$ cat config.mk
export PLATFORM = asap7
export DESIGN_NAME = ram_arbiter
export DESIGN_NICKNAME = d
export VERILOG_FILES = /design/src/rtl/ram_arbiter.sv
export SDC_FILE = /design/constraint.sdc
export NUM_CORES = 1
export LEC_CHECK = 0
export BUFFER_PORTS_ARGS = -buffer_cell BUFx2_ASAP7_75t_R
export CAP_MARGIN = 40
export CORE_MARGIN = 1
export CORE_UTILIZATION = 40
export CORNER = BC
export DETAILED_ROUTE_END_ITERATION = 12
export PLACE_DENSITY = 0.67
export RECOVER_POWER = 50
export SYNTH_ARGS = -nofsm -noshare
export SYNTH_HDL_FRONTEND = slang
export SYNTH_SLANG_ARGS = --single-unit
$ cat constraint.sdc
# times in ps, capacitances in fF
create_clock -name clock -period 260 [get_ports clock]
set_input_delay 0 -clock clock [delete_from_list [all_inputs] [get_ports clock]]
set_output_delay 0 -clock clock [all_outputs]
set_load 3 [all_outputs]
$ cat src/rtl/ram_arbiter.sv
// Round-robin arbiter sequencing a single-port fixed-latency RAM between the CPU MAR/MDR path and a DMA port.
// Define RAM_ARB_CPU_PRIORITY_EN to make the CPU win every tie.
module ram_arbiter #(
  parameter int unsigned ADDR_W  = 9,
  parameter int unsigned DATA_W  = 32,
  parameter int unsigned MEM_LAT = 2
) (
  input  logic              clock,
  input  logic              reset,
  input  logic              cpu_req,
  input  logic              cpu_we,
  input  logic [ADDR_W-1:0] cpu_addr,
  input  logic [DATA_W-1:0] cpu_wdata,
  output logic [DATA_W-1:0] cpu_rdata,
  output logic              cpu_done,
  input  logic              dma_req,
  input  logic              dma_we,
  input  logic [ADDR_W-1:0] dma_addr,
  input  logic [DATA_W-1:0] dma_wdata,
  output logic [DATA_W-1:0] dma_rdata,
  output logic              dma_done,
  output logic              ram_read,
  output logic              ram_write,
  output logic [ADDR_W-1:0] ram_addr,
  output logic [DATA_W-1:0] ram_wdata,
  input  logic [DATA_W-1:0] ram_rdata,
  output logic              busy,
  output logic              grant_dma
);

  localparam int unsigned CNT_W = 4;
  localparam logic [CNT_W-1:0] LAST_CNT = CNT_W'(MEM_LAT - 1);

  localparam logic [1:0] S_IDLE   = 2'd0;
  localparam logic [1:0] S_ACCESS = 2'd1;
  localparam logic [1:0] S_DONE   = 2'd2;

  logic [1:0]        r_state,     w_state_nxt;
  logic [CNT_W-1:0]  r_cnt,       w_cnt_nxt;
  logic              r_read,      w_read_nxt;
  logic              r_write,     w_write_nxt;
  logic [ADDR_W-1:0] r_addr,      w_addr_nxt;
  logic [DATA_W-1:0] r_wdata,     w_wdata_nxt;
  logic [DATA_W-1:0] r_cpu_rdata, w_cpu_rdata_nxt;
  logic [DATA_W-1:0] r_dma_rdata, w_dma_rdata_nxt;
  logic              r_cpu_done,  w_cpu_done_nxt;
  logic              r_dma_done,  w_dma_done_nxt;
  logic              r_busy,      w_busy_nxt;
  logic              r_grant_dma, w_grant_dma_nxt;
  logic              r_last_dma,  w_last_dma_nxt;
  logic              w_pick_dma;

  // Tie-break: DMA only when the CPU is idle, or (round-robin) when the CPU was served last.
  always_comb begin
`ifdef RAM_ARB_CPU_PRIORITY_EN
    w_pick_dma = dma_req & ~cpu_req;
`else
    w_pick_dma = dma_req & (~cpu_req | ~r_last_dma);
`endif
  end

  always_comb begin
    w_state_nxt     = r_state;
    w_cnt_nxt       = r_cnt;
    w_read_nxt      = r_read;
    w_write_nxt     = r_write;
    w_addr_nxt      = r_addr;
    w_wdata_nxt     = r_wdata;
    w_cpu_rdata_nxt = r_cpu_rdata;
    w_dma_rdata_nxt = r_dma_rdata;
    w_cpu_done_nxt  = 1'b0;
    w_dma_done_nxt  = 1'b0;
    w_busy_nxt      = r_busy;
    w_grant_dma_nxt = r_grant_dma;
    w_last_dma_nxt  = r_last_dma;
    case (r_state)
      S_IDLE: begin
        if (cpu_req || dma_req) begin
          w_grant_dma_nxt = w_pick_dma;
          w_addr_nxt      = w_pick_dma ? dma_addr  : cpu_addr;
          w_wdata_nxt     = w_pick_dma ? dma_wdata : cpu_wdata;
          w_write_nxt     = w_pick_dma ? dma_we    : cpu_we;
          w_read_nxt      = ~(w_pick_dma ? dma_we  : cpu_we);
          w_busy_nxt      = 1'b1;
          w_cnt_nxt       = '0;
          w_state_nxt     = S_ACCESS;
        end
      end
      S_ACCESS: begin
        if (r_cnt == LAST_CNT) begin
          if (r_read) begin
            if (r_grant_dma) w_dma_rdata_nxt = ram_rdata;
            else             w_cpu_rdata_nxt = ram_rdata;
          end
          w_read_nxt     = 1'b0;
          w_write_nxt    = 1'b0;
          w_busy_nxt     = 1'b0;
          w_cpu_done_nxt = ~r_grant_dma;
          w_dma_done_nxt = r_grant_dma;
          w_last_dma_nxt = r_grant_dma;
          w_state_nxt    = S_DONE;
        end else begin
          w_cnt_nxt = r_cnt + CNT_W'(1);
        end
      end
      S_DONE:  w_state_nxt = S_IDLE;
      default: w_state_nxt = S_IDLE;
    endcase
  end

  always_ff @(posedge clock or negedge reset) begin
    if (!reset) begin
      r_state     <= S_IDLE;
      r_cnt       <= '0;
      r_read      <= 1'b0;
      r_write     <= 1'b0;
      r_addr      <= '0;
      r_wdata     <= '0;
      r_cpu_rdata <= '0;
      r_dma_rdata <= '0;
      r_cpu_done  <= 1'b0;
      r_dma_done  <= 1'b0;
      r_busy      <= 1'b0;
      r_grant_dma <= 1'b0;
      r_last_dma  <= 1'b1;
    end else begin
      r_state     <= w_state_nxt;
      r_cnt       <= w_cnt_nxt;
      r_read      <= w_read_nxt;
      r_write     <= w_write_nxt;
      r_addr      <= w_addr_nxt;
      r_wdata     <= w_wdata_nxt;
      r_cpu_rdata <= w_cpu_rdata_nxt;
      r_dma_rdata <= w_dma_rdata_nxt;
      r_cpu_done  <= w_cpu_done_nxt;
      r_dma_done  <= w_dma_done_nxt;
      r_busy      <= w_busy_nxt;
      r_grant_dma <= w_grant_dma_nxt;
      r_last_dma  <= w_last_dma_nxt;
    end
  end

  assign ram_read  = r_read;
  assign ram_write = r_write;
  assign ram_addr  = r_addr;
  assign ram_wdata = r_wdata;
  assign cpu_rdata = r_cpu_rdata;
  assign dma_rdata = r_dma_rdata;
  assign cpu_done  = r_cpu_done;
  assign dma_done  = r_dma_done;
  assign busy      = r_busy;
  assign grant_dma = r_grant_dma;

endmodule

==> results.md, run 1 <==
- Global routing consumed, on the M2 layer, 22.9% of the routing resources.
- The number of violations of the max-capacitance limit is 0.
- In this run the biggest area consumer among cell types represents 51.7% of the synthesized area.
- The worst-case IR drop observed on VDD is 0.00829 V.
- For this run, the slowest stage of the critical path takes 58 ps.
- The cell taking the most area after synthesis is DFFASRHQNx1.
- In this run the tightest slew margin relative to its limit is 29.5%.
- The worst setup path is launched from a flip-flop.
- Global routing consumed, on the M4 layer, 5.25% of the routing resources.
- In the global route stage, M3 resource usage came out at 19.1%.
- The number of CTS-inserted buffers is 17.
- Once layout is complete, the utilization of the core stands at 68.0%.
- The pin count of the biggest net entering global routing is 64.
- The worst path uses 92.8% of the clock period.
- The number of core rows is 54.
- The critical setup path kind is reg2reg.
- The area overhead of the layout relative to synthesis is 67.8%.
- The clock drives approximately 120 sinks.
- The insertion delay of the later-clocked pin in the worst-skew pair is 63 ps.
- Synthesis instantiated 22 different standard cells from the library.
- The number of placed I/O pins is 231.
- For the pin with the worst max-slew slack, the measured transition is 226 ps.
- The hold violation count in the final report is 0.
- The count of cells along the worst hold path is 7.
- Data on the critical path is required at its endpoint by between 300 and 400 ps.
- The global-route wire length before repair is about 3700 µm.
- Dividing total power by cell area gives a power density of between 30000 and 40000 nW/µm².
- The total DRC errors in the routed layout is 0.
- The overall power after layout is 4.42 mW.
- The core area is between 200 and 250 µm².
- The synthesized design contains 118 register bits.
- The global-route usage over all layers is 10.2%.
- The routed length per placed instance is 1.84 µm.
- The diode insertion count for antenna repair is 0.
- The CTS clock-pin slew for the worst setup and hold paths is 11 ps.
- The die covers between 200 and 300 µm².
- The highest fanout seen on the critical path is 30.
- The H-tree was split into 4 levels.
- The tightest hold path in the finished design has a slack of 0.772 ps.
- The most common cell after layout, fill and taps aside is BUFx2.
- The die height is 16.7 µm.
- The count of final max-slew check failures was 0.
- The congestion estimate from routability-driven global placement came to 0.552.
- The worst path needs 241 ps of the cycle, external delays included.
- The worst min-delay path endpoint is ram_addr[1].
- The die is 16.7 µm wide.
- After detailed routing, the number of vias per cell comes to 6.25.
- In this run the tool buffered the top-level ports with 230 buffer cells.
- Across all setup checks in the final design, the least slack found is 18.8 ps.
- The tree is rooted in a BUFx4.
- Setup violations remaining at the end of the flow were counted as 0.
- The number of gates resized after CTS was 0.
- The most heavily used metal layer in global routing is M2.
- The number of nets with antenna violations after routing is 0.
- The arrival time at the worst endpoint is 297 ps.
- The maximum frequency from static timing analysis is 4.15 GHz.
- Setup repair after global routing left no endpoint under its margin.
- The average cell area after synthesis is 0.149 µm².
- The number of iterations in the first detailed-routing pass is 4.
- Synthesis produced a netlist whose cell count is 581.
- The final net count is around 1500.
- TritonCTS built the clock tree.
- The most repeated library cell on the critical path is BUFx2.
- The sequential area share after synthesis is 51.7%.
- The total number of vias is 9095.
- By area the synthesized netlist is led by DFFASRHQNx1 52%, AOI211x1 8.3%, AO21x1 7.0%, INVx1 6.1%, OA211x2 5.8%.
- The worst hold path begins at cpu_addr[1].
- The share of layout cells above drive strength 1 is 55.6%.
- The endpoint identified for the worst register-to-register timing path is ram_addr[6].
- The total wirelength of the detailed-routed design is 2680 µm.
- The setup slack of the most critical reg-to-reg path is 19 ps.
- After routing, the total negative slack on setup checks comes to 0 ps.
- The worst hold path belongs to the class in2reg.
- The yosys synthesis warning count is 1.
- The violation count after the first detailed-route iteration is 161.
- The startpoint of the lowest-slack register-to-register path is r_state[1].
- The maximum clock skew at final layout is 5.41 ps.
- The analysis attributes to cell leakage a power of 68.8 nW.
- The maximum root-to-sink buffer count is 2.
- Once detailed placement completed, the half-perimeter wirelength came to 1510 µm.
- Summed over all layers, the global routing overflow is 0.
- After synthesis the cells add up to 86.5 µm².
- For this configuration, the core starts out at a cell density of 40.5%.
- Traced cell by cell, the critical path runs through INVx1 -> OR3x2 -> BUFx6f -> AOI211x1 -> BUFx2 -> BUFx2 -> AOI21x1 -> BUFx2.
- Measured in cells, the most critical reg-to-reg path has a length of 8.
- In the layout the commonest cells are 654 x BUFx2, 121 x INVx1, 118 x DFFASRHQNx1, 118 x TIEHIx1, 69 x AO21x1.
- The flow ran to the end, and the final reports show no timing, DRC or antenna violations.
- The capturing element type of the critical path is a flip-flop.
- The worst-case setup slack after placement is 58.8 ps.
- The via count of the first global-routing pass is approximately 7500.
- On the critical path, the stage with the largest delay is an instance of DFFASRHQNx1.
synthesized netlist by cell type:
master and count:
BUFx3 11, INVx1 121, AND3x1 33, AND5x1 1
OAI21x1 8, AO21x1 69, DFFASRHQNx1 118, AOI211x1 41
AND4x1 33, AND2x2 3, OA21x2 1, NAND2x1 3
AND5x2 1, BUFx6f 1, BUFx2 39, NOR2x1 6
OA211x2 43, NAND3x1 1, OR3x1 4, TIEHIx1 1
OR4x1 1, AOI21x1 42
logic make-up (layout without fill, tap and decap cells):
kind of cell / Yosys count / count (layout) / synth area share, %
AO/OA/AOI/OAI: 204 / 204 / 27.9
AND/OR/NAND/NOR: 86 / 86 / 9.62
buffers and inverters: 172 / 821 / 10.7
other: 1 / 118 / 0.0506
flip-flops: 118 / 118 / 51.7
worst max-delay path by stage:
stage / end / slack, ps / start
after floorplan: cpu_rdata[31] / 82 / r_cnt[0]
after detailed placement: cpu_rdata[3] / 59 / r_cnt[0]
final: ram_addr[6] / 19 / r_state[1]
after CTS: dma_rdata[18] / 37 / r_cnt[0]
after global placement: cpu_rdata[5] / 61 / r_cnt[0]
after global routing: ram_addr[6] / 16 / r_state[1]
flip-flops by register name, indices dropped and copies added, names as in the netlist:
name and count:
ram_addr 9, ram_wdata 32, r_last_dma 1, dma_done 1, ram_write 1, r_state 2, ram_read 1, dma_rdata 32
cpu_rdata 32, cpu_done 1, r_cnt 4, busy 1, grant_dma 1
through the flow:
stage	instance area [µm²]	instances
6_report	145	1455
2_1_floorplan	91.6	698
4_1_cts	130	1240
3_3_place_gp	110	1001
3_5_place_dp	110	1001
5_1_grt	145	1455
layout make-up:
type | count | area (µm²)
Tie cell | 118 | 5.16
Tap cell | 108 | 3.15
Sequential cell | 118 | 44.7
Timing Repair Buffer | 668 | 49.1
Clock inverter | 12 | 1.09
Inverter | 121 | 5.29
Clock buffer | 20 | 4.07
Multi-Input combinational cell | 290 | 32.5
Fill cell | 969 | 68.2
power by group:
| part | switching, mW | internal, mW |
|---|---|---|
| sequential | 0.185 | 1.13 |
| combinational | 1.25 | 1.05 |
| clock | 0.332 | 0.470 |
| total | 1.77 | 2.65 |
routing by layer:
layer | vias to the layer above | wire [µm] | part of all wire [%]
M7 | - | 0 | 0
M6 | 0 | 0 | 0
M5 | 0 | 90 | 3.4
M4 | 124 | 360 | 13
M3 | 792 | 1340 | 50
M2 | 4810 | 885 | 33
M1 | 3369 | - | -
critical path: cells and delay by family (launching register included):
family / cells / cell delay, ps
compound gates: 2 / 23
buf+inv: 5 / 89
flops: 1 / 58
simple gates: 1 / 44
what timing repair did:
item,in CTS,in global routing
setup endpoints to repair,0,0
hold endpoints to repair,136,101
setup buffers,0,0
hold buffers,207,215
Note: power is estimated with default switching activity, not from simulation.
==> inputs of run 2 (changes only) <==
GPL_ROUTABILITY_DRIVEN = 0   (was default)
PLACE_DENSITY = default   (was 0.67)
PLACE_DENSITY_LB_ADDON = 0.12   (was default)
==> results.md, run 2 (synthesized netlist as in run 1, its figures left out) <==
- The number of placed I/O pins is 231 (unchanged).
- The maximum root-to-sink buffer count is 2 (unchanged).
- The maximum clock skew at final layout is 3.44 ps (-1.97 ps).
- The TritonCTS clock tree is built.
- The aggregate global routing overflow is 0 (unchanged).
- The post-layout instance area is 146 µm² (+0.27%).
- The core area is 213 µm² (unchanged).
- The capturing element type of the critical path is a flip-flop.
- The count of final max-slew check failures was 0 (unchanged).
- The hold violation count in the final report is 0 (unchanged).
- The worst-case setup slack after placement is 51.7 ps (-7.11 ps).
- The share of total power consumed by net switching is 40.4% (+0.36 points).
- The diode insertion count for antenna repair is 0 (unchanged).
- The worst relative slew slack is 52.1% (+23 points).
- The HPWL reported at the end of detailed placement is 1580 µm (+4.7%).
- The largest voltage drop on the vdd net is 0.00916 V (+10%).
- The root buffer cell chosen for the clock tree is BUFx4.
- The total die area is 279 µm² (unchanged).
- The via count normalized by instance count came to 6.06 (-3.0%).
- The flow ran to the end, and the final reports show no timing, DRC or antenna violations.
- The combinational power share came to 52.6% (+0.4 points).
- The routed length per placed instance is 1.75 µm (-4.9%).
- The endpoint identified for the worst register-to-register timing path is ram_addr[2].
- The share of the clock period used by the worst path after layout is 93.3% (+0.58 points).
- The share of total power in sequential cells is 30.1% (+0.4 points).
- The worst setup margin is 17.3 ps (-1.51 ps).
- The maximum frequency from static timing analysis is 4.12 GHz (-0.62%).
- The M3 capacity usage during global routing is 20.3% (+1.3 points).
- The pin count of the biggest net entering global routing came to 44 (-31%).
- In this run the critical register-to-register path is launched from r_state[1].
- The slew at the pin closest to its max-slew limit is 153 ps (-72.1 ps).
- The via count of the first global-routing pass is 7585 (+1.5%).
- The global-route usage over all layers is 9.93% (-0.24 points).
- The starting density of the core was 40.5% (unchanged).
- The number of endpoints failing setup at the final stage is 0 (unchanged).
- The cell count of the worst reg-to-reg path is 8 (unchanged).
- The overall power after layout is 4.38 mW (-0.83%).
- The insertion delay of the later-clocked pin in the worst-skew pair came to 61 ps (-2 ps).
- The number of CTS-inserted buffers is 17 (unchanged).
- The setup total negative slack is 0 ps (unchanged).
- The type of the worst min-delay path is in2reg.
- The instance area after placement is 110 µm² (about the same).
- The violation count after the first detailed-route iteration is 151 (-6.2%).
- The leakage power of the design came to 68.8 nW (about the same).
- The number of nets with antenna violations after routing came to 0 (unchanged).
- The CTS clock-pin slew for the worst setup and hold paths is 12 ps (about the same).
- The data required time of the worst path is 316 ps (about the same).
- The most common cell after layout, fill and taps aside is BUFx2.
- The die height is 16.7 µm (unchanged).
- The total internal power is 2.61 mW (-1.4%).
- Setup repair after global routing left no endpoint under its margin.
- The M4 usage came to 4.40% (-0.85 points).
- The arrival time at the worst endpoint was 298 ps (about the same).
- Compared with the post-synthesis result, the final layout area differs by 68.2%.
- The total wirelength of the detailed-routed design came to 2550 µm (-4.8%).
- The minimum hold slack is 0.690 ps (-0.0823 ps).
- The critical path is of the reg2reg type.
- The setup slack of the most critical reg-to-reg path is 17 ps (-2 ps).
- The number of core rows is 54 (unchanged).
- The floorplan die width is 16.7 µm (unchanged).
- The endpoint of the most critical setup path is ram_addr[2].
- The M2 track utilization from global routing came to 21.0% (-1.9 points).
- The highest fanout seen on the critical path is 31 (+3.3%).
- The deepest level of the CTS H-tree is 4 (unchanged).
- The total DRC errors in the routed layout came to 0 (unchanged).
- The number of violations of the max-capacitance limit is 0 (unchanged).
- The final net count is 1455 (+0.069%).
- The net switching power is 1.77 mW (about the same).
- The total number of vias is 8825 (-3.0%).
- The count of input and output buffers is 230 (unchanged).
- The share of total power in the clock network is 17.3% (-0.8 points).
- The total number of clock tree sinks is 118 (unchanged).
- The launch point of the critical path is r_state[1].
- The global-route wire length before repair is 3640 µm (-2.1%).
- The power density normalized to cell area is 30100 nW/µm² (-1.1%).
- The layer flagged by global routing as most heavily used is M2.
- The number of iterations in the first detailed-routing pass was 3 (-1).
- The share of layout cells above drive strength 1 is 55.6% (about the same).
- The top cell types in the final layout, fill and taps aside, are 654 x BUFx2, 121 x INVx1, 118 x DFFASRHQNx1, 118 x TIEHIx1, 69 x AO21x1.
- STA classifies the critical path startpoint as a flip-flop.
- The final critical delay including setup and external delays came to 243 ps (+1.51 ps).
==> run 2: repair_timing <==
item / 4_1_cts / 5_1_grt
gates resized for setup: 0 / 0
setup endpoints to repair: 0 / 0
endpoints found under the hold margin: 202 / 101
setup buffers: 0 / 0
hold buffers: 209 / 213
==> run 2: metrics by stage <==
step	std cells	utilization, %
floorplan	698	-
global placement	1002	51.4
detailed placement	1002	51.4
CTS	1243	61.0
global route	1456	68.2
finish	1456	68.2
==> run 2: worst min-delay path by stage <==
stage / to / cells past startpoint / from / slack [ps]
global placement: ram_addr[7] / 1 / reset / 14
CTS: dma_rdata[12] / 3 / ram_rdata[12] / -41
global route: ram_wdata[3] / 7 / cpu_wdata[3] / 0.07
finish: ram_wdata[20] / 7 / cpu_wdata[20] / 0.7
floorplan: r_last_dma / 0 / reset / -26
detailed placement: ram_addr[7] / 1 / reset / 15
==> run 2: power by group through the flow <==
| stage | logic [mW] | registers, mW | clock network (mW) |
|---|---|---|---|
| 3_5_place_dp | 1.80 | 1.33 | 0 |
| 6_report | 2.31 | 1.32 | 0.758 |
| 2_1_floorplan | 1.33 | 1.29 | 0 |
| 4_1_cts | 2.13 | 1.32 | 0.765 |
| 5_1_grt | 2.40 | 1.33 | 0.790 |
| 3_3_place_gp | 1.78 | 1.32 | 0 |
==> run 2: final cells by class <==
class / instances / area (µm²)
clock buffer: 18 / 3.54
clock inverter: 14 / 1.81
fill: 1036 / 67.8
inverter: 121 / 5.29
multi-input combinational: 290 / 32.5
sequential: 118 / 44.7
tap: 108 / 3.15
tie: 118 / 5.16
timing repair buffer: 669 / 49.3
==> run 2: worst max-delay path, stage by stage, from the launching register on <==
cell and delay, ps:
DFFASRHQNx1 59, INVx1 13, OR3x2 48, BUFx6f 32
AOI211x1 17, BUFx2 16, BUFx2 13, AOI21x1 6
BUFx2 15
==> run 2: routing by layer <==
| layer | routed length [µm] | part of all wire, % | up-vias |
|---|---|---|---|
| M2 | 854 | 33 | 4710 |
| M5 | 101 | 4.0 | 0 |
| M1 | - | - | 3371 |
| M4 | 269 | 11 | 134 |
| M3 | 1330 | 52 | 610 |
| M7 | 0 | 0 | - |
| M6 | 0 | 0 | 0 |
